This design was run with a modified .lib file in place of the original IHP SG13G2 PDK's. Gate delays, capacitances and power were changed (see the excerpt below), so these are not the results of the original IHP SG13G2. The PDK's .lef, .gds and wire RC files are unchanged.

`config.mk`:
```
export PLATFORM = ihp-sg13g2
export DESIGN_NAME = cdb_arbiter
export DESIGN_NICKNAME = d
export VERILOG_FILES = /design/src/rtl/cdb_arbiter_pkg.sv /design/src/rtl/cdb_arbiter.sv
export SDC_FILE = /design/constraint.sdc
export NUM_CORES = 1
export LEC_CHECK = 0
export BUFFER_PORTS_ARGS = -buffer_cell sg13g2_buf_2
export CAP_MARGIN = 40
export CORE_MARGIN = 35
export CORE_UTILIZATION = 50
export DETAILED_ROUTE_END_ITERATION = 16
export GPL_TIMING_DRIVEN = 0
export LIB_FILES = /design/modified/sg13g2_stdcell_typ_1p20V_25C.lib
export PLACE_DENSITY = 0.8
export SLEW_MARGIN = 20
export SYNTH_ARGS = -nofsm -noshare
export SYNTH_HDL_FRONTEND = slang
export SYNTH_SLANG_ARGS = --single-unit
```
`constraint.sdc`:
```
create_clock -name clk -period 4.7 [get_ports clk]
set_input_delay 0.235 -clock clk [delete_from_list [all_inputs] [get_ports clk]]
set_output_delay 0.235 -clock clk [all_outputs]
set_load 0.02 [all_outputs]
```
`src/rtl/cdb_arbiter_pkg.sv`:
```
// Shared types for the common-data-bus arbiter: the broadcast packet seen by
// every consumer of a completing result.
package cdb_arbiter_pkg;

   localparam int PADDR_W   = 7;
   localparam int ROB_IDX_W = 5;

   typedef struct packed {
      logic                 cdb_broadcast;
      logic [PADDR_W-1:0]   cdb_p_addr;
      logic [4:0]           cdb_aaddr;
      logic [31:0]          cdb_rd;
      logic [ROB_IDX_W-1:0] cdb_rob_idx;
   } cdb_pkt_t;

endpackage

```
`src/rtl/cdb_arbiter.sv`:
```
// Two-lane common-data-bus arbiter: each functional unit parks one completion in
// a hold register, and up to two held entries are broadcast per cycle in round-robin order.
module cdb_arbiter #(
   parameter int  NUM_FU    = 5,
   parameter int  PADDR_W   = cdb_arbiter_pkg::PADDR_W,
   parameter int  ROB_IDX_W = cdb_arbiter_pkg::ROB_IDX_W,
   localparam int PTR_W     = (NUM_FU > 1) ? $clog2(NUM_FU) : 1
) (
   input  logic                                 clk,
   input  logic                                 rst,
   input  logic                                 flush,
   input  logic [NUM_FU-1:0]                    fu_valid,
   output logic [NUM_FU-1:0]                    fu_ready,
   input  logic [NUM_FU-1:0][PADDR_W-1:0]       fu_p_addr,
   input  logic [NUM_FU-1:0][4:0]               fu_aaddr,
   input  logic [NUM_FU-1:0][31:0]              fu_rd,
   input  logic [NUM_FU-1:0][ROB_IDX_W-1:0]     fu_rob_idx,
   output cdb_arbiter_pkg::cdb_pkt_t            cdb_pkt,
   output cdb_arbiter_pkg::cdb_pkt_t            cdb_pkt2,
   output logic [PTR_W-1:0]                     dbg_rr_ptr
);

   // Handshake: port i transfers on a rising edge where fu_valid[i] && fu_ready[i];
   // the FU must hold its payload stable while fu_valid[i]=1 and fu_ready[i]=0.

   logic [NUM_FU-1:0]                hold_valid;
   logic [NUM_FU-1:0][PADDR_W-1:0]   hold_p_addr;
   logic [NUM_FU-1:0][4:0]           hold_aaddr;
   logic [NUM_FU-1:0][31:0]          hold_rd;
   logic [NUM_FU-1:0][ROB_IDX_W-1:0] hold_rob_idx;

   logic [PTR_W-1:0]  rr_ptr;
   logic [PTR_W-1:0]  cand;
   logic [PTR_W-1:0]  g0_idx;
   logic [PTR_W-1:0]  g1_idx;
   logic              g0_found;
   logic              g1_found;
   logic [NUM_FU-1:0] grant;
   logic [NUM_FU-1:0] accept;

   function automatic logic [PTR_W-1:0] wrap_add(input logic [PTR_W-1:0] base, input int k);
      int s;
      s = int'(base) + k;
      if (s >= NUM_FU) s = s - NUM_FU;
      return PTR_W'(s);
   endfunction

   // Scan from rr_ptr; the first valid entry takes lane 0, the second lane 1.
   always_comb begin
      cand     = '0;
      g0_idx   = '0;
      g1_idx   = '0;
      g0_found = 1'b0;
      g1_found = 1'b0;
      for (int k = 0; k < NUM_FU; k++) begin
         cand = wrap_add(rr_ptr, k);
         if (hold_valid[cand]) begin
            if (!g0_found) begin
               g0_found = 1'b1;
               g0_idx   = cand;
            end else if (!g1_found) begin
               g1_found = 1'b1;
               g1_idx   = cand;
            end
         end
      end
   end

   always_comb begin
      grant = '0;
      if (g0_found) grant[g0_idx] = 1'b1;
      if (g1_found) grant[g1_idx] = 1'b1;
   end

   assign fu_ready   = (~hold_valid | grant) & {NUM_FU{~flush & ~rst}};
   assign accept     = fu_valid & fu_ready;
   assign dbg_rr_ptr = rr_ptr;

   always_ff @(posedge clk) begin
      if (rst || flush) begin
         hold_valid <= '0;
      end else begin
         for (int i = 0; i < NUM_FU; i++) begin
            if (accept[i])     hold_valid[i] <= 1'b1;
            else if (grant[i]) hold_valid[i] <= 1'b0;
         end
      end
   end

   // Payload needs no reset: it is only observed behind hold_valid.
   always_ff @(posedge clk) begin
      for (int i = 0; i < NUM_FU; i++) begin
         if (accept[i]) begin
            hold_p_addr[i]  <= fu_p_addr[i];
            hold_aaddr[i]   <= fu_aaddr[i];
            hold_rd[i]      <= fu_rd[i];
            hold_rob_idx[i] <= fu_rob_idx[i];
         end
      end
   end

   // Idle lanes keep their last payload; only the broadcast bit drops.
   always_ff @(posedge clk) begin
      if (rst) begin
         cdb_pkt  <= '0;
         cdb_pkt2 <= '0;
         rr_ptr   <= '0;
      end else if (flush) begin
         cdb_pkt.cdb_broadcast  <= 1'b0;
         cdb_pkt2.cdb_broadcast <= 1'b0;
      end else begin
         cdb_pkt.cdb_broadcast  <= g0_found;
         cdb_pkt2.cdb_broadcast <= g1_found;
         if (g0_found) begin
            cdb_pkt.cdb_p_addr  <= hold_p_addr[g0_idx];
            cdb_pkt.cdb_aaddr   <= hold_aaddr[g0_idx];
            cdb_pkt.cdb_rd      <= hold_rd[g0_idx];
            cdb_pkt.cdb_rob_idx <= hold_rob_idx[g0_idx];
         end
         if (g1_found) begin
            cdb_pkt2.cdb_p_addr  <= hold_p_addr[g1_idx];
            cdb_pkt2.cdb_aaddr   <= hold_aaddr[g1_idx];
            cdb_pkt2.cdb_rd      <= hold_rd[g1_idx];
            cdb_pkt2.cdb_rob_idx <= hold_rob_idx[g1_idx];
         end
         if (g1_found)      rr_ptr <= wrap_add(g1_idx, 1);
         else if (g0_found) rr_ptr <= wrap_add(g0_idx, 1);
      end
   end

endmodule

```
`ihp-sg13g2_excerpts/config.mk`:
```
# From ihp-sg13g2/config.mk (excerpt)
# The design's config.mk overrides what is set with ?=.
export DONT_USE_CELLS += \
sg13g2_lgcp_1 \
sg13g2_sighold \
sg13g2_slgcp_1 \
sg13g2_dfrbp_2
export MIN_ROUTING_LAYER    ?= Metal2
export MAX_ROUTING_LAYER    ?= Metal5
```
`ihp-sg13g2_excerpts/tech.lef`:
```
# From ihp-sg13g2/lef/sg13g2_tech.lef (excerpt)
LAYER Metal1
  TYPE ROUTING ;
  DIRECTION HORIZONTAL ;
  PITCH 0.42 ;
  WIDTH 0.16 ;
END Metal1
LAYER Metal2
  TYPE ROUTING ;
  DIRECTION VERTICAL ;
  PITCH 0.48 ;
  WIDTH 0.20 ;
END Metal2
LAYER Metal3
  TYPE ROUTING ;
  DIRECTION HORIZONTAL ;
  PITCH 0.42 ;
  WIDTH 0.20 ;
END Metal3
LAYER Metal4
  TYPE ROUTING ;
  DIRECTION VERTICAL ;
  PITCH 0.48 ;
  WIDTH 0.20 ;
END Metal4
LAYER Metal5
  TYPE ROUTING ;
  DIRECTION HORIZONTAL ;
  PITCH 0.42 ;
  WIDTH 0.20 ;
END Metal5
# From ihp-sg13g2/lef/sg13g2_stdcell.lef (excerpt)
SITE CoreSite
  CLASS CORE ;
  SIZE 0.48 BY 3.78 ;
END CoreSite
```
`ihp-sg13g2_excerpts/setRC.tcl`:
```
# From ihp-sg13g2/setRC.tcl (excerpt)
# Resistance in kohm and capacitance in pF, per um of wire. Final timing uses extracted values instead.
set_layer_rc -layer Metal2 -resistance 2.53519E-03 -capacitance 1.69121E-04
set_layer_rc -layer Metal3 -resistance 1.54329E-03 -capacitance 1.82832E-04
set_layer_rc -layer Metal4 -resistance 6.31424E-04 -capacitance 1.66454E-04
set_layer_rc -layer Metal5 -resistance 6.84051E-04 -capacitance 8.57431E-05
set_wire_rc -signal -resistance 2.07259E-03 -capacitance 1.73072E-04
set_wire_rc -clock -resistance 2.48603E-03 -capacitance 1.44812E-04
```
`ihp-sg13g2_excerpts/modified/cells.lib`:
```
/* modified .lib (not the original values) */
/* Excerpt of the modified library that the flow read. It holds, for a selection of cell families,
   the type with the most instances after synthesis of the first run. Some cells of the worst setup
   path after synthesis of the first run are included. Some of that path's arcs have their delay
   table, with only the index points near the path's slews and loads. Where several tables fit an
   arc's edges, the slowest sets its delay; tables that set no delay on this path are left out. The
   other tables are samples, cut to their first index points. Other cells, attributes and tables are
   omitted. */
/* /design/modified/sg13g2_stdcell_typ_1p20V_25C.lib (modified) */
library (sg13g2_stdcell_typ_1p20V_25C) {
  delay_model : table_lookup;
  capacitive_load_unit (1,pf);
  leakage_power_unit : "1pW";
  time_unit : "1ns";
  voltage_unit : "1V";
  input_threshold_pct_fall : 50;
  input_threshold_pct_rise : 50;
  nom_voltage : 1.2;
  output_threshold_pct_fall : 50;
  output_threshold_pct_rise : 50;
  slew_lower_threshold_pct_fall : 20;
  slew_lower_threshold_pct_rise : 20;
  slew_upper_threshold_pct_fall : 80;
  slew_upper_threshold_pct_rise : 80;
  power_lut_template (POWER_7x7ds1) {
    variable_1 : input_transition_time;
    variable_2 : total_output_net_capacitance;
  }
  lu_table_template (TIMING_DELAY_7x7ds1) {
    variable_1 : input_net_transition;
    variable_2 : total_output_net_capacitance;
  }
  power_lut_template (passive_POWER_7x1ds1) {
    variable_1 : input_transition_time;
  }
  cell (sg13g2_a221oi_1) {
    area : 14.5152;
    cell_leakage_power : 131.02;
    pin (Y) {
      direction : "output";
      function : "!((A1*A2)+(B1*B2)+C1)";
      timing () {
        related_pin : "B2";
        timing_sense : negative_unate;
        timing_type : combinational;
        when : "(A1 * !A2 * B1 * !C1)";
        cell_rise (TIMING_DELAY_7x7ds1) {
          index_1 ("0.0186, 0.0966");
          index_2 ("0.001, 0.0234");
          values ( \
            "0.163151, 0.466488", \
            "0.207126, 0.513137" \
          );
        }
      }
      internal_power () {
        related_pin : "C1";
        rise_power (POWER_7x7ds1) {
          index_1 ("0.0186, 0.0966");
          index_2 ("0.001, 0.0234");
          values ( \
            "0.00724667, 0.00785426", \
            "0.00696806, 0.00738956" \
          );
        }
      }
    }
    pin (A1) {
      direction : "input";
      capacitance : 0.00201725;
      rise_capacitance : 0.00200005;
      fall_capacitance : 0.00203446;
    }
    pin (A2) {
      direction : "input";
      capacitance : 0.00204168;
      rise_capacitance : 0.00207452;
      fall_capacitance : 0.00200885;
    }
    pin (B1) {
      direction : "input";
      capacitance : 0.00198868;
      rise_capacitance : 0.00198302;
      fall_capacitance : 0.00199434;
    }
    pin (B2) {
      direction : "input";
      capacitance : 0.002054;
      rise_capacitance : 0.00209797;
      fall_capacitance : 0.00201004;
    }
    pin (C1) {
      direction : "input";
      capacitance : 0.00194201;
      rise_capacitance : 0.00199469;
      fall_capacitance : 0.00188933;
    }
  }
  cell (sg13g2_and2_1) {
    area : 9.072;
    cell_leakage_power : 115.592;
    pin (X) {
      direction : "output";
      function : "(A*B)";
      timing () {
        related_pin : "B";
        timing_sense : positive_unate;
        timing_type : combinational;
        cell_rise (TIMING_DELAY_7x7ds1) {
          index_1 ("0.0186, 0.0966");
          index_2 ("0.001, 0.0234");
          values ( \
            "0.119052, 0.234708", \
            "0.170994, 0.287976" \
          );
        }
      }
    }
    pin (A) {
      direction : "input";
      capacitance : 0.00226288;
      rise_capacitance : 0.00226449;
      fall_capacitance : 0.00226126;
    }
    pin (B) {
      direction : "input";
      capacitance : 0.00225715;
      rise_capacitance : 0.00230465;
      fall_capacitance : 0.00220964;
    }
  }
  cell (sg13g2_buf_4) {
    area : 14.5152;
    cell_leakage_power : 320.486;
    pin (X) {
      direction : "output";
      function : "A";
      timing () {
        related_pin : "A";
        timing_sense : positive_unate;
        timing_type : combinational;
        cell_fall (TIMING_DELAY_7x7ds1) {
          index_1 ("0.0966, 0.174, 0.3294");
          index_2 ("0.001, 0.0936");
          values ( \
            "0.19969, 0.33011", \
            "0.24905, 0.383642", \
            "0.319288, 0.463568" \
          );
        }
      }
    }
    pin (A) {
      direction : "input";
      capacitance : 0.00296172;
      rise_capacitance : 0.00308736;
      fall_capacitance : 0.00283609;
    }
  }
  cell (sg13g2_dfrbpq_1) {
    area : 48.9888;
    cell_leakage_power : 495.201;
    pin (Q) {
      direction : "output";
      function : "IQ";
      timing () {
        related_pin : "CLK";
        timing_sense : non_unate;
        timing_type : rising_edge;
        cell_rise (TIMING_DELAY_7x7ds1) {
          index_1 ("0.0186, 0.0966");
          index_2 ("0.001, 0.0234, 0.039, 0.0648");
          values ( \
            "0.190701, 0.270298, 0.323144, 0.410825", \
            "0.236537, 0.316836, 0.369823, 0.457068" \
          );
        }
      }
    }
    pin (CLK) {
      direction : "input";
      capacitance : 0.00188338;
      rise_capacitance : 0.00201916;
      fall_capacitance : 0.00172498;
      internal_power () {
        rise_power (passive_POWER_7x1ds1) {
          index_1 ("0.0186, 0.0966");
          values ( \
            "0.0170121, 0.0164172" \
          );
        }
      }
    }
    pin (D) {
      direction : "input";
      capacitance : 0.000965342;
      rise_capacitance : 0.00095848;
      fall_capacitance : 0.00097221;
    }
    pin (RESET_B) {
      direction : "input";
      capacitance : 0.00345893;
      rise_capacitance : 0.00346568;
      fall_capacitance : 0.0034533;
    }
    ff (IQ,IQN) {
      clear : "RESET_B'";
      clocked_on : "CLK";
      next_state : "D";
    }
  }
  cell (sg13g2_inv_1) {
    area : 5.4432;
    cell_leakage_power : 54.1828;
    pin (Y) {
      direction : "output";
      function : "!(A)";
      timing () {
        related_pin : "A";
        timing_sense : negative_unate;
        timing_type : combinational;
        cell_rise (TIMING_DELAY_7x7ds1) {
          index_1 ("0.0186, 0.0966");
          index_2 ("0.001, 0.0234, 0.039");
          values ( \
            "0.0265285, 0.109517, 0.165297", \
            "0.0513851, 0.164319, 0.222321" \
          );
        }
      }
    }
    pin (A) {
      direction : "input";
      capacitance : 0.00289612;
      rise_capacitance : 0.00294839;
      fall_capacitance : 0.00284387;
    }
  }
  cell (sg13g2_mux2_1) {
    area : 18.144;
    cell_leakage_power : 243.876;
    pin (X) {
      direction : "output";
      function : "(!S*A0)+(S*A1)";
      timing () {
        related_pin : "S";
        timing_sense : negative_unate;
        timing_type : combinational;
        when : "(A0 * !A1)";
        cell_fall (TIMING_DELAY_7x7ds1) {
          index_1 ("0.0186, 0.0966, 0.174, 0.3294");
          index_2 ("0.001, 0.0234, 0.039");
          values ( \
            "0.171873, 0.253808, 0.298606", \
            "0.21327, 0.295116, 0.340065", \
            "0.23965, 0.32135, 0.366483", \
            "0.27749, 0.359306, 0.404316" \
          );
        }
      }
      internal_power () {
        related_pin : "S";
        rise_power (POWER_7x7ds1) {
          index_1 ("0.0186, 0.0966, 0.174");
          index_2 ("0.001, 0.0234");
          values ( \
            "0.011709, 0.0122", \
            "0.0115912, 0.0120573", \
            "0.011551, 0.0119257" \
          );
        }
      }
    }
    pin (A0) {
      direction : "input";
      capacitance : 0.00222444;
      rise_capacitance : 0.00225841;
      fall_capacitance : 0.00219046;
    }
    pin (A1) {
      direction : "input";
      capacitance : 0.00230769;
      rise_capacitance : 0.00234152;
      fall_capacitance : 0.00227386;
    }
    pin (S) {
      direction : "input";
      capacitance : 0.00404025;
      rise_capacitance : 0.00407727;
      fall_capacitance : 0.00400322;
    }
  }
  cell (sg13g2_nand2_1) {
    area : 7.2576;
    cell_leakage_power : 65.8089;
    pin (Y) {
      direction : "output";
      function : "!(A*B)";
    }
    pin (A) {
      direction : "input";
      capacitance : 0.00230874;
      rise_capacitance : 0.00234211;
      fall_capacitance : 0.00227538;
    }
    pin (B) {
      direction : "input";
      capacitance : 0.0023825;
      rise_capacitance : 0.00247682;
      fall_capacitance : 0.00228816;
    }
  }
  cell (sg13g2_nand3_1) {
    area : 9.072;
    pin (Y) {
      direction : "output";
      function : "!(A*B*C)";
      timing () {
        related_pin : "C";
        timing_sense : negative_unate;
        timing_type : combinational;
        cell_fall (TIMING_DELAY_7x7ds1) {
          index_1 ("0.174, 0.3294");
          index_2 ("0.001, 0.0234");
          values ( \
            "0.15283, 0.38278", \
            "0.188571, 0.452006" \
          );
        }
      }
    }
    pin (A) {
      direction : "input";
      capacitance : 0.00230382;
      rise_capacitance : 0.00233259;
      fall_capacitance : 0.00227504;
    }
    pin (B) {
      direction : "input";
      capacitance : 0.00240759;
      rise_capacitance : 0.00249193;
      fall_capacitance : 0.00232326;
    }
    pin (C) {
      direction : "input";
      capacitance : 0.00238334;
      rise_capacitance : 0.0024802;
      fall_capacitance : 0.00228647;
    }
  }
  cell (sg13g2_nor2_1) {
    area : 7.2576;
    cell_leakage_power : 41.4618;
    pin (Y) {
      direction : "output";
      function : "!(A+B)";
      timing () {
        related_pin : "A";
        timing_sense : negative_unate;
        timing_type : combinational;
        cell_rise (TIMING_DELAY_7x7ds1) {
          index_1 ("0.0186, 0.0966, 0.174");
          index_2 ("0.001, 0.0234");
          values ( \
            "0.0494985, 0.204042", \
            "0.0774205, 0.240767", \
            "0.0925922, 0.272811" \
          );
        }
      }
    }
    pin (A) {
      direction : "input";
      capacitance : 0.00261498;
      rise_capacitance : 0.00259047;
      fall_capacitance : 0.00263949;
    }
    pin (B) {
      direction : "input";
      capacitance : 0.00251039;
      rise_capacitance : 0.00257378;
      fall_capacitance : 0.00244699;
    }
  }
  cell (sg13g2_o21ai_1) {
    area : 9.072;
    cell_leakage_power : 93.7136;
    pin (Y) {
      direction : "output";
      function : "!((A1+A2)*B1)";
      timing () {
        related_pin : "A1";
        timing_sense : negative_unate;
        timing_type : combinational;
        cell_rise (TIMING_DELAY_7x7ds1) {
          index_1 ("0.0186, 0.0966");
          index_2 ("0.001, 0.0234, 0.039");
          values ( \
            "0.113631, 0.380166, 0.562673", \
            "0.162092, 0.435254, 0.618242" \
          );
        }
      }
    }
    pin (A1) {
      direction : "input";
      capacitance : 0.00296696;
      rise_capacitance : 0.00304848;
      fall_capacitance : 0.00288545;
    }
    pin (A2) {
      direction : "input";
      capacitance : 0.00293973;
      rise_capacitance : 0.00310424;
      fall_capacitance : 0.00277522;
    }
    pin (B1) {
      direction : "input";
      capacitance : 0.00282447;
      rise_capacitance : 0.00290367;
      fall_capacitance : 0.00274528;
    }
  }
  cell (sg13g2_or2_1) {
    area : 9.072;
    cell_leakage_power : 112.597;
    pin (X) {
      direction : "output";
      function : "(A+B)";
      timing () {
        related_pin : "A";
        timing_sense : positive_unate;
        timing_type : combinational;
        cell_rise (TIMING_DELAY_7x7ds1) {
          index_1 ("0.0186, 0.0966, 0.174");
          index_2 ("0.001, 0.0234");
          values ( \
            "0.0755314, 0.163937", \
            "0.125331, 0.214438", \
            "0.157446, 0.247718" \
          );
        }
      }
    }
    pin (A) {
      direction : "input";
      capacitance : 0.0021725;
      rise_capacitance : 0.00216418;
      fall_capacitance : 0.00218081;
    }
    pin (B) {
      direction : "input";
      capacitance : 0.00202147;
      rise_capacitance : 0.00206708;
      fall_capacitance : 0.00197584;
    }
  }
  cell (sg13g2_tiehi) {
    area : 7.2576;
    cell_leakage_power : 38.3236;
    pin (L_HI) {
      direction : "output";
      function : "1";
    }
  }
  cell (sg13g2_xnor2_1) {
    area : 14.5152;
    cell_leakage_power : 144.128;
    pin (Y) {
      direction : "output";
      function : "!(A^B)";
      timing () {
        related_pin : "B";
        timing_sense : non_unate;
        timing_type : combinational;
        cell_fall (TIMING_DELAY_7x7ds1) {
          index_1 ("0.0186, 0.0966, 0.174");
          index_2 ("0.001, 0.0234");
          values ( \
            "0.0567382, 0.186384", \
            "0.0918416, 0.236051", \
            "0.113319, 0.278368" \
          );
        }
      }
    }
    pin (A) {
      direction : "input";
      capacitance : 0.00387904;
      rise_capacitance : 0.00390194;
      fall_capacitance : 0.00385613;
    }
    pin (B) {
      direction : "input";
      capacitance : 0.00351093;
      rise_capacitance : 0.00352563;
      fall_capacitance : 0.00349624;
    }
  }
}
```
Results with the modified .lib:
==> Use of the excerpt's cells after synthesis of the first run <==
{ "synth_cell_usage": {"columns": ["lib_cell", "n", "total_area_um2"], "rows": [
  ["dfrbpq_1", 353, 17293.0],
  ["mux2_1", 304, 5515.8],
  ["a221oi_1", 158, 2293.4],
  ["o21ai_1", 121, 1097.7],
  ["and2_1", 117, 1061.4],
  ["nor2_1", 75, 544.3],
  ["nand2_1", 74, 537.1],
  ["buf_4", 59, 856.4],
  ["inv_1", 59, 321.1],
  ["nand3_1", 11, 99.8],
  ["or2_1", 5, 45.4],
  ["xnor2_1", 3, 43.5],
  ["tiehi", 1, 7.3],
  ["other types (25)", 436, 5107.0],
  ["all cells", 1776, 34823.3]
]} }

==> Worst setup path after synthesis of the first run, arc by arc <==
Ideal clock, no wire load.
{ "synth_path_start": {"path_type": "reg-to-reg", "launch_clock_arrival_ns": 0.0000} }
{ "synth_path_arcs": {"columns": ["lib_cell", "arc", "edges", "in_slew_ns", "fanout", "output_load_pF", "cell_delay_ns", "out_arrival_ns"], "rows": [
  ["dfrbpq_1", "CLK -> Q", "rise -> rise", 0.0000, 2, 0.0270, 0.2713, 0.2713],
  ["buf_8", "A -> X", "rise -> rise", 0.1432, 10, 0.0292, 0.2398, 0.5111],
  ["buf_4", "A -> X", "rise -> rise", 0.0673, 10, 0.0366, 0.2525, 0.7635],
  ["mux2_1", "S -> X", "rise -> fall", 0.1088, 1, 0.0020, 0.2211, 0.9846],
  ["a221oi_1", "A2 -> Y", "fall -> rise", 0.0409, 1, 0.0031, 0.2218, 1.2064],
  ["buf_4", "A -> X", "rise -> rise", 0.1658, 4, 0.0110, 0.2949, 1.5013],
  ["and2_1", "B -> X", "rise -> rise", 0.0713, 1, 0.0070, 0.1852, 1.6865],
  ["buf_8", "A -> X", "rise -> rise", 0.0725, 9, 0.0279, 0.1853, 1.8719],
  ["xnor2_1", "B -> Y", "rise -> fall", 0.0595, 1, 0.0020, 0.0813, 1.9532],
  ["a221oi_1", "B2 -> Y", "fall -> rise", 0.0496, 2, 0.0047, 0.2315, 2.1847],
  ["nand3_1", "C -> Y", "rise -> fall", 0.1971, 1, 0.0028, 0.1774, 2.3621],
  ["buf_4", "A -> X", "fall -> fall", 0.0969, 2, 0.0087, 0.2108, 2.5729],
  ["a21o_2", "A1 -> X", "fall -> fall", 0.0495, 1, 0.0067, 0.2096, 2.7825],
  ["buf_8", "A -> X", "fall -> fall", 0.0558, 3, 0.0065, 0.1655, 2.9480],
  ["nand3_1", "C -> Y", "fall -> rise", 0.0390, 1, 0.0070, 0.0879, 3.0358],
  ["buf_8", "A -> X", "rise -> rise", 0.0847, 4, 0.0231, 0.1933, 3.2292],
  ["buf_16", "A -> X", "rise -> rise", 0.0561, 10, 0.0506, 0.1679, 3.3971],
  ["buf_16", "A -> X", "rise -> rise", 0.0562, 10, 0.0408, 0.1641, 3.5612],
  ["mux2_1", "S -> X", "rise -> fall", 0.0516, 1, 0.0010, 0.1893, 3.7505]
]} }
{ "synth_capture": {"arrival_time_ns": 3.7505, "required_ns": 4.5488, "slack_ns": 0.7983} }

Results with the modified .lib:
==> results of run 1 <==
-- registers in the layout (all words and copies together), names as in the netlist --
register and cells:
hold_rd 160, cdb_pkt2 50, cdb_pkt 50, hold_p_addr 35
hold_aaddr 25, hold_rob_idx 25, hold_valid 5, dbg_rr_ptr 3
-- worst reg2reg max path: stages (launching register included) --
cell and delay, ps:
dfrbpq_2 260, buf_16 180, buf_16 160, mux2_1 210, a221oi_1 270, buf_4 360
and2_2 240, buf_8 200, buf_8 170, o21ai_1 130, a22oi_1 220, nand4_1 280
buf_8 300, buf_1 240, nor4_2 290, buf_8 310, buf_16 190, buf_16 160
buf_16 160, buf_8 150, a221oi_1 150, a21oi_2 160
-- logic make-up after synthesis --
logic type / count (synthesis) / share of synthesized area
flops: 353 / 0.497
compound gates: 468 / 0.154
simple gates: 397 / 0.100
other cells: 1 / 0.000208
xor+xnor: 3 / 0.00125
mux: 304 / 0.158
buf+inv: 250 / 0.0891
-- final cells by class --
class	instances	area [um^2]
clock buffer	58	2400
inverter	59	323
clock inverter	1	10.9
multi-input combinational	1172	14500
fill	2527	16900
timing repair buffer	844	11600
tie	353	2560
sequential	353	17300
buffer	162	3100
-- path summary, 6_finish.rpt --
path	startpoint	endpoint	slack [ps]	cells after the start
worst min register to register	hold_rd[75]$_DFFE_PP_	hold_rd[75]$_DFFE_PP_	410	1
worst min-delay path	rst	dbg_rr_ptr[1]$_SDFFE_PP0P_	110	2
worst max-delay path	dbg_rr_ptr[1]$_SDFFE_PP0P_	cdb_pkt2[45]$_SDFFE_PP0P_	-280	21
worst max register to register	dbg_rr_ptr[1]$_SDFFE_PP0P_	cdb_pkt2[45]$_SDFFE_PP0P_	-280	21
-- stage by stage --
step / power (mW) / TNS (ps) / instances
final: 21.1 / -8270 / 3002
after global routing: 21.6 / -28230 / 3002
after CTS: 19.1 / -85.0 / 2944
after detailed placement: 15.7 / -576270 / 2621
after global placement: 15.1 / 0 / 2486
after floorplan: 13.2 / 0 / 2128
-- cell usage after synthesis, drive strengths merged --
library cell  instances
a21o                 59
a21oi               117
a221oi              158
a22oi                13
and2                117
and3                  5
buf                 191
dfrbpq              353
inv                  59
mux2                304
nand2                78
nand2b               59
nand3                11
nand3b                6
nand4                 4
nor2                 79
nor2b                12
nor3                  9
nor4                  7
o21ai               121
or2                   5
or3                   4
or4                   1
tiehi                 1
xnor2                 3
-- what timing repair did --
| action | in CTS | in global routing |
|---|---|---|
| pin swaps | 17 | 53 |
| setup buffers | 35 | 68 |
| hold buffers | 250 | 0 |
| setup endpoints to repair | 357 | 268 |
| hold endpoints to repair | 250 | 0 |
| gates resized for setup | 171 | 307 |
-- power breakdown --
part	internal, mW	switching, mW
Clock	2.19	0.797
Combinational	5.67	3.72
Sequential	8.22	0.524
Total	16.1	5.05
-- per-layer routing --
metal	share of wire	GRT usage	wire length [um]	vias up
Metal1	-	-	-	8775
Metal2	0.47	0.341	60500	9701
Metal3	0.39	0.196	50100	1801
Metal4	0.14	0.0341	17900	68
Metal5	0.0042	0.0000609	547	-
==> impl_metrics.env, run 1 <==
export IMPL_status="finished, violations left"
export IMPL_violations="negative setup slack"
export IMPL_routedWlPerCell_um=43.0
export IMPL_skew_ps=23.0
export IMPL_cp_end_kind="flip-flop"
export IMPL_antenna_cells=0
export IMPL_grt_max_degree=9
export IMPL_core_region_area_mm2=0.0687
export IMPL_ir_drop_uv=9570
export IMPL_rsz0062_at_grt="true"
export IMPL_syn_area_mm2=0.0348
export IMPL_cts_tree="built"
export IMPL_p_leak_nw=1310
export IMPL_vias=20300
export IMPL_nNetsFinal=3252
export IMPL_hold_class="in -> reg"
export IMPL_drt_iter0_drc=1979
export IMPL_slowest_delay_ps=360
export IMPL_cts_root_buffer="buf_8"
export IMPL_taps=0
export IMPL_max_cap_violations=0
export IMPL_setup_viol=81
export IMPL_placed_area_mm2=0.0416
export IMPL_hold_violations=0
export IMPL_synth_area_per_cell_um2=19.6
export IMPL_cts_max_path_buffers=3
export IMPL_die_width_um=334
export IMPL_die_y_um=334
export IMPL_netlist_instances=1776
export IMPL_slew_viol_final=0
export IMPL_crit_type="reg -> reg"
export IMPL_ys_seq_area_frac=0.497
export IMPL_routed_wl_mm=129
export IMPL_fin_crit_sh=1.06
export IMPL_clk_latency_ps=760
export IMPL_first_pass_iters=5
export IMPL_grt_pass1_wl_mm=171
export IMPL_dieArea_mm2=0.111
export IMPL_gp_congestion=0.576
export IMPL_dp_hpwl_mm=86.8
export IMPL_clkSlewWorstSetupHoldPaths_ps=60
export IMPL_grt_overflow_total=0
export IMPL_period_minus_slack_ps=4980
export IMPL_start_util=0.507
export IMPL_cp_data_required_time_ps=5270
export IMPL_critPathTopFamily="buffers and inverters"
export IMPL_yosys_warnings=1
export IMPL_cts_sinks=353
export IMPL_yosysTopAreaCellShare=0.497
export IMPL_yosys_area_top_type="dfrbpq_1"
export IMPL_fmax_ghz=0.201
export IMPL_cp_buffers_inverters=12
export IMPL_final_common_cell="buf_2"
export IMPL_grtUsageTotal=0.138
export IMPL_drc=0
export IMPL_slew_limit_headroom=0.789
export IMPL_p_per_area_mw_per_mm2=408
export IMPL_drv_fanout=0
export IMPL_final_util=0.754
export IMPL_cts_made_buffers=54
export IMPL_portBuffers=358
export IMPL_grt_pass1_vias=19200
export IMPL_antenna_found_initial=0
export IMPL_cp_cell_sequence="buf_16 > buf_16 > mux2_1 > a221oi_1 > buf_4 > and2_2 > buf_8 > buf_8 > o21ai_1 > a22oi_1 > nand4_1 > buf_8 > buf_1 > nor4_2 > buf_8 > buf_16 > buf_16 > buf_16 > buf_8 > a221oi_1 > a21oi_2"
export IMPL_drive_above_1_share=0.250
export IMPL_cp_max_fo=8
export IMPL_yosys_register_bits=353
export IMPL_ys_top_cells_by_area="dfrbpq_1 50%, mux2_1 16%, a221oi_1 6.6%"
export IMPL_whs_ps=107
export IMPL_cp_start_kind="flip-flop"
export IMPL_layout_common_cells="421 x buf_2, 353 x tiehi, 349 x dfrbpq_1, 303 x mux2_1, 250 x dlygate4sd3_1"
export IMPL_synthToLayoutAreaGrowth_pct=48.7
export IMPL_via_per_inst=6.78
export IMPL_htree_levels=3
export IMPL_slowest_stage="buf_4"
export IMPL_ant_nets=0
export IMPL_worst_slew_pin_slew_ps=529
export IMPL_layout_setup_ws_ps=-281
export IMPL_core_rowCount=69
export IMPL_preCtsSetupSlack_ps=-2920
export IMPL_final_area_mm2=0.0518
export IMPL_io_pins=361
export IMPL_synth_cell_types=38
export IMPL_critPathArrivalTime_ps=5550
No activity file was read; power rests on OpenSTA's default activity.
==> inputs of run 2 (changes only) <==
- PLACE_DENSITY: 0.8 -> default
- PLACE_DENSITY_LB_ADDON: default -> 0.25
Results with the modified .lib:
==> run 2 against run 1 <==
  * The flow still finishes with violations (negative setup slack)
  * Worst hold slack got worse by 16 ps
  * Cell count increased by 0.20%
  * Clock skew increased by 7.8 ps
  * Routed wire length decreased by 7.5%
  * Die area unchanged
  * Combinational power decreased by 2%
  * Critical path depth unchanged
  * Sequential power decreased by 0.5%
  * First-iteration DRC count decreased by 29%
  * Via count decreased by 6.1%
  * Critical endpoint is now hold_aaddr[0]$_DFFE_PP_
==> impl_metrics.env, run 2 (synthesis gave the netlist of run 1 again) <==
export IMPL_ir_drop_uv=21900
export IMPL_layout_common_cells="419 x buf_2, 353 x tiehi, 350 x dfrbpq_1, 304 x mux2_1, 251 x dlygate4sd3_1"
export IMPL_grtUsageTotal=0.132
export IMPL_drc=0
export IMPL_period_minus_slack_ps=5130
export IMPL_via_per_inst=6.35
export IMPL_cts_made_buffers=54
export IMPL_reg2reg_setup_slack_ps=-430
export IMPL_skew_ps=30.8
export IMPL_worst_slew_pin_slew_ps=501
export IMPL_cp_data_required_time_ps=5290
export IMPL_grt_max_degree=9
export IMPL_pwr_share_seq=0.417
export IMPL_p_comb_frac=0.441
export IMPL_htree_levels=3
export IMPL_crit_type="reg -> reg"
export IMPL_drt_iter0_drc=1409
export IMPL_status="finished, violations left"
export IMPL_antenna_cells=0
export IMPL_r2r_end="hold_aaddr[0]$_DFFE_PP_"
export IMPL_switchingPower_mw=4.82
export IMPL_min_from="flush"
export IMPL_hold_class="in -> reg"
export IMPL_core_rowCount=69
export IMPL_die_width_um=334
export IMPL_dieArea_mm2=0.111
export IMPL_rsz0062_at_grt="true"
export IMPL_ant_nets=0
export IMPL_portBuffers=358
export IMPL_grt_overflow_total=0
export IMPL_start_util=0.507
export IMPL_final_common_cell="buf_2"
export IMPL_cp_max_fo=8
export IMPL_worstSetupEndpoint="hold_aaddr[0]$_DFFE_PP_"
export IMPL_drv_fanout=0
export IMPL_antenna_found_initial=0
export IMPL_final_util=0.754
export IMPL_nNetsFinal=3258
export IMPL_vias=19100
export IMPL_slew_limit_headroom=0.800
export IMPL_top_regs="hold_rd: 160 flops, cdb_pkt2: 50 flops, cdb_pkt: 50 flops"
export IMPL_cp_end_kind="flip-flop"
export IMPL_grt_pass1_wl_mm=164
export IMPL_cp_start_kind="flip-flop"
export IMPL_dp_hpwl_mm=85.8
export IMPL_io_pins=361
export IMPL_cts_root_buffer="buf_8"
export IMPL_fill_cells=2591
export IMPL_slew_viol_final=0
export IMPL_power_mw=20.9
export IMPL_largest_reg_flops=160
export IMPL_setup_viol=123
export IMPL_hold_path_cell_count=3
export IMPL_layout_setup_ws_ps=-428
export IMPL_r2r_cells=21
export IMPL_fmax_ghz=0.195
export IMPL_critPathArrivalTime_ps=5720
export IMPL_cts_sinks=353
export IMPL_swShare=0.231
export IMPL_clockPowerShare=0.142
export IMPL_die_y_um=334
export IMPL_cts_tree="built"
export IMPL_p_per_area_mw_per_mm2=402
export IMPL_first_pass_iters=4
export IMPL_final_seq_area_mm2=0.0173
export IMPL_clk_latency_ps=750
export IMPL_grt_pass1_vias=19100
export IMPL_violations="negative setup slack"
export IMPL_routed_wl_mm=119
export IMPL_core_region_area_mm2=0.0687
export IMPL_cts_max_path_buffers=3
export IMPL_cp_startpoint="dbg_rr_ptr[1]$_SDFFE_PP0P_"
export IMPL_rr_startpoint="dbg_rr_ptr[1]$_SDFFE_PP0P_"
export IMPL_taps=0
export IMPL_multi_input_area_mm2=0.0145
export IMPL_routedWlPerCell_um=39.7
export IMPL_synthToLayoutAreaGrowth_pct=48.9
export IMPL_hold_violations=0
export IMPL_gp_congestion=0.561
export IMPL_drive_above_1_share=0.251
export IMPL_clkSlewWorstSetupHoldPaths_ps=60
export IMPL_preCtsSetupSlack_ps=-3110
export IMPL_max_cap_violations=0
export IMPL_power_internal_mw=16.0
export IMPL_largest_register="hold_rd"
export IMPL_fin_crit_sh=1.09
export IMPL_p_leak_nw=1300
## run 2: changes by cell type in the layout (fill, tap and decap cells not counted), sizes merged
cell	delta
buf	+5
dlygate4sd3	+1
## run 2: critical path, stage by stage, from the launching register on
cell,delay [ps]
dfrbpq_2,250
buf_8,160
buf_16,160
buf_16,160
mux2_1,200
a221oi_1,230
buf_4,320
a22oi_1,150
buf_8,260
buf_16,170
a221oi_1,310
a21o_2,280
buf_1,220
nand2_2,140
o21ai_1,420
a22oi_1,320
buf_8,320
buf_16,200
buf_16,160
buf_16,170
buf_16,180
mux2_1,180
## run 2: repair_timing
| item | CTS | global route |
|---|---|---|
| setup buffers | 74 | 50 |
| gates resized for setup | 262 | 218 |
| cloned | 0 | 0 |
| endpoints found under the setup margin | 357 | 307 |
| hold buffers | 251 | 0 |
| pin swaps | 22 | 46 |
| hold endpoints to repair | 251 | 0 |
## run 2: power groups by stage
| stage | clock network, mW | registers [mW] | logic (mW) |
|---|---|---|---|
| 2_1_floorplan | 0 | 8.72 | 4.52 |
| 3_3_place_gp | 0 | 8.72 | 6.36 |
| 3_5_place_dp | 0 | 8.77 | 6.96 |
| 4_1_cts | 2.94 | 8.67 | 7.88 |
| 5_1_grt | 3.06 | 8.76 | 9.62 |
| 6_report | 2.96 | 8.70 | 9.20 |
## run 2: cell type report
cell class / instances / area share
clock inverter: 1 / 0.000210
tie: 353 / 0.0494
timing repair buffer: 846 / 0.224
buffer: 166 / 0.0602
clock buffer: 58 / 0.0463
sequential: 353 / 0.334
inverter: 59 / 0.00623
multi-input combinational: 1172 / 0.280
## run 2: metal layers
metal   vias to the layer above  wire length (um)  global-route usage
Metal1                     8782                 -                   -
Metal5                        -               332            0.000305
Metal4                       35             11700              0.0209
Metal3                     1257             49900               0.201
Metal2                     9031             57400               0.317
## run 2: stage by stage
step | instance area, um^2 | setup TNS (ps) | instances | hold WS, ps
3_3_place_gp | 40600 | 0 | 2486 | 388
5_1_grt | 51800 | -58220 | 3008 | 35.2
6_report | 51800 | -22250 | 3008 | 91.1
2_1_floorplan | 37400 | 0 | 2128 | 360
4_1_cts | 49900 | -1540 | 2971 | 23.0
3_5_place_dp | 41600 | -635400 | 2621 | 393
## run 2: worst min-delay path by stage
stage | endpoint | slack [ps]
floorplan | hold_valid[2]$_SDFFE_PP0P_ | 360
global placement | hold_rd[90]$_DFFE_PP_ | 390
detailed placement | hold_rd[92]$_DFFE_PP_ | 390
CTS | dbg_rr_ptr[0]$_SDFFE_PP0P_ | 20
global route | dbg_rr_ptr[0]$_SDFFE_PP0P_ | 40
finish | dbg_rr_ptr[0]$_SDFFE_PP0P_ | 90
==> inputs of run 3 (changes only) <==
- ABC_AREA: default -> 1
- clock period: 4.7 -> 4.65 ns (I/O delays scaled with it)
Results with the modified .lib:
==> run 3 against run 2 <==
  * The run now ends clean
  * Cell count increased by 36%
  * Sequential share of layout area decreased by 0.79 points
  * Via count increased by 28%
  * Highest routed layer unchanged
  * Global-route usage increased by 1.4 points
  * Routed wire length increased by 17%
  * Area after synthesis increased by 9.8%
  * Synthesized cell count increased by 59%
  * Final area increased by 2.4%
==> impl_metrics.env, run 3 <==
export IMPL_synth_cell_types=30
export IMPL_netlist_instances=2821
export IMPL_dr_wl_metal4_mm=17.0
export IMPL_synth_area_per_cell_um2=13.6
export IMPL_drc=0
export IMPL_grtUsageTotal=0.145
export IMPL_rsz0062_at_grt="true"
export IMPL_taps=0
export IMPL_start_util=0.508
export IMPL_hold_class="reg -> reg"
export IMPL_htree_levels=3
export IMPL_grt_overflow_total=0
export IMPL_final_seq_area_mm2=0.0173
export IMPL_cp_buffers_inverters=7
export IMPL_cts_max_path_buffers=3
export IMPL_via_per_inst=5.99
export IMPL_path_common_cell="buf_16"
export IMPL_clk_latency_ps=760
export IMPL_drv_fanout=0
export IMPL_wl_metal2_mm=63.3
export IMPL_yosys_warnings=1
export IMPL_yosys_area_top_type="dfrbpq_1"
export IMPL_largest_register="hold_rd"
export IMPL_drt_iter0_drc=2265
export IMPL_cts_root_buffer="buf_8"
export IMPL_synthToLayoutAreaGrowth_pct=38.9
export IMPL_die_width_um=347
export IMPL_grt_pass1_wl_mm=195
export IMPL_dieArea_mm2=0.120
export IMPL_slowest_delay_ps=310
export IMPL_cp_end_kind="primary output"
export IMPL_critPathArrivalTime_ps=4310
export IMPL_largest_reg_flops=160
export IMPL_first_pass_iters=5
export IMPL_nNetsFinal=4339
export IMPL_antenna_found_initial=0
export IMPL_portBuffers=359
export IMPL_cp_start_kind="flip-flop"
export IMPL_synth_flop_cell="dfrbpq_1"
export IMPL_cts_made_buffers=54
export IMPL_routed_wl_mm=140
export IMPL_worst_slew_pin_slew_ps=1030
export IMPL_critPathTopFamily="buffers and inverters"
export IMPL_synth_most_common_cell="nor2_1"
export IMPL_final_common_cell="nor2_1"
export IMPL_slew_viol_final=0
export IMPL_ys_seq_area_frac=0.452
export IMPL_cts_sinks=353
export IMPL_layout_common_cells="723 x nor2_1, 464 x buf_2, 353 x tiehi, 350 x dfrbpq_1, 305 x a21oi_1"
export IMPL_ant_nets=0
export IMPL_grt_max_degree=9
export IMPL_hold_violations=0
export IMPL_status="completed"
export IMPL_fin_crit_sh=0.977
export IMPL_antenna_cells=0
export IMPL_top_regs="hold_rd: 160 flops, cdb_pkt2: 50 flops, cdb_pkt: 50 flops"
export IMPL_cp_data_required_time_ps=4420
export IMPL_cp_cell_sequence="buf_16 > xor2_1 > buf_1 > a21oi_2 > inv_1 > nor2_1 > nor3_1 > nor3_1 > nor2b_1 > buf_4 > nand2b_2 > nor2_1 > nor3_2 > nor2_2 > nor3_2 > buf_16 > buf_16 > nor2_2 > buf_8"
export IMPL_core_region_area_mm2=0.0752
export IMPL_core_rowCount=72
export IMPL_skew_ps=28.2
export IMPL_syn_area_mm2=0.0382
export IMPL_yosys_register_bits=353
export IMPL_routedWlPerCell_um=34.3
export IMPL_ys_top_cells_by_area="dfrbpq_1 45%, nor2_1 14%, a21oi_1 7.3%"
export IMPL_drive_above_1_share=0.179
export IMPL_fmax_ghz=0.220
export IMPL_io_pins=361
export IMPL_max_cap_violations=0
export IMPL_grt_pass1_vias=23300
export IMPL_gp_congestion=0.557
export IMPL_synth_commonest_cells="731 x nor2_1, 353 x dfrbpq_1, 309 x a21oi_1"
export IMPL_cp_max_fo=7
export IMPL_dp_hpwl_mm=110
export IMPL_setup_viol=0
export IMPL_preCtsSetupSlack_ps=-1440
export IMPL_multi_input_area_mm2=0.0169
export IMPL_wl_metal3_mm=58.6
export IMPL_layout_setup_ws_ps=108
export IMPL_crit_type="reg -> out"
export IMPL_vias=24500
export IMPL_fill_cells=3515
export IMPL_slowest_stage="nor3_2"
export IMPL_slew_limit_headroom=0.590
export IMPL_yosysTopAreaCellShare=0.452
export IMPL_cts_tree="built"
export IMPL_die_y_um=347
export IMPL_period_minus_slack_ps=4540
export IMPL_clkSlewWorstSetupHoldPaths_ps=60
[run 3: cell count changes after synthesis, sizes merged, moves of 63 or more]
| cell | previous run | this run |
|---|---|---|
| a221oi | 158 | 2 |
| nor4 | 7 | 101 |
| nor3 | 9 | 137 |
| nand3 | 11 | 74 |
| a21oi | 117 | 310 |
| mux2 | 304 | 0 |
| nor2 | 79 | 764 |
| o21ai | 121 | 51 |
| nand2 | 78 | 296 |
| nor2b | 12 | 214 |
| inv | 59 | 241 |
| and2 | 117 | 0 |
[run 3: worst register-to-register path: stages (launching register included)]
cell      delay, ps
dfrbpq_2        310
xnor2_1         230
buf_8           290
nor2_2           70
nor2_2           70
nor3_2           60
nor2_2           80
nor2b_2          60
nor2b_2         200
nand2_2         230
buf_1           220
o21ai_1         290
nor3_2          210
nor2_1          150
buf_8           250
nor2_1          100
nor3_2          200
buf_8           280
buf_4           290
buf_8           250
buf_2           310
a21oi_1         200
[run 3: repair_timing]
| action | CTS | global route |
|---|---|---|
| setup buffers | 35 | 41 |
| pin swaps | 14 | 13 |
| hold buffers | 250 | 0 |
| hold endpoints to repair | 249 | 0 |
| endpoints found under the setup margin | 348 | 271 |
| gates resized for setup | 80 | 121 |
| cloned | 0 | 0 |
[run 3: stage by stage]
step | cell area [um^2] | utilization | hold WS [ps] | std cells | setup TNS (ps)
after global placement | 44000 | 0.585 | 356 | 3532 | 0
final | 53100 | 0.706 | 385 | 4089 | 0
after CTS | 52400 | 0.696 | 322 | 4056 | 0
after global routing | 53100 | 0.706 | 368 | 4089 | -2080
after floorplan | 40800 | - | 343 | 3173 | 0
after detailed placement | 45400 | 0.604 | 361 | 3722 | -233220
[run 3: cell families (layout without fill, tap and decap cells)]
group                  after synthesis  in the layout  share of synthesized area
other                                1            353                   0.000190
XOR/XNOR                             4              4                    0.00152
flip-flops                         353            353                      0.452
buffers and inverters              462           1378                      0.109
AND/OR/NAND/NOR                   1637           1637                      0.350
AO/OA/AOI/OAI                      364            364                     0.0868
[run 3: final cells by class]
class,count,share of cell area
plain buffers,206,0.0502
clock buffers,58,0.0452
clock inverters,1,0.000205
inverters,241,0.0259
multi-input cells,2005,0.318
flip-flops and latches,353,0.326
tie cells,353,0.0482
repair buffers,872,0.187
[run 3: path summary, 6_finish.rpt]
kind                               from                         to  slack (ps)  depth (start not counted)
max          dbg_rr_ptr[1]$_SDFFE_PP0P_                fu_ready[2]         110                         19
max reg2reg  dbg_rr_ptr[0]$_SDFFE_PP0P_  hold_p_addr[24]$_DFFE_PP_         120                         21
min           hold_p_addr[12]$_DFFE_PP_  hold_p_addr[12]$_DFFE_PP_         380                          2
min reg2reg   hold_p_addr[12]$_DFFE_PP_  hold_p_addr[12]$_DFFE_PP_         380                          2
[run 3: metal layers]
metal / GRT usage / vias up / part of all wire
Metal1: - / 11400 / -
Metal3: 0.221 / 1850 / 0.42
Metal2: 0.340 / 11100 / 0.45
Metal4: 0.0323 / 81 / 0.12
Metal5: 0.00278 / - / 0.0081
Power of run 3 is not shown: default switching activity piles up to over one toggle a cycle in this logic, so the estimate is an artifact.
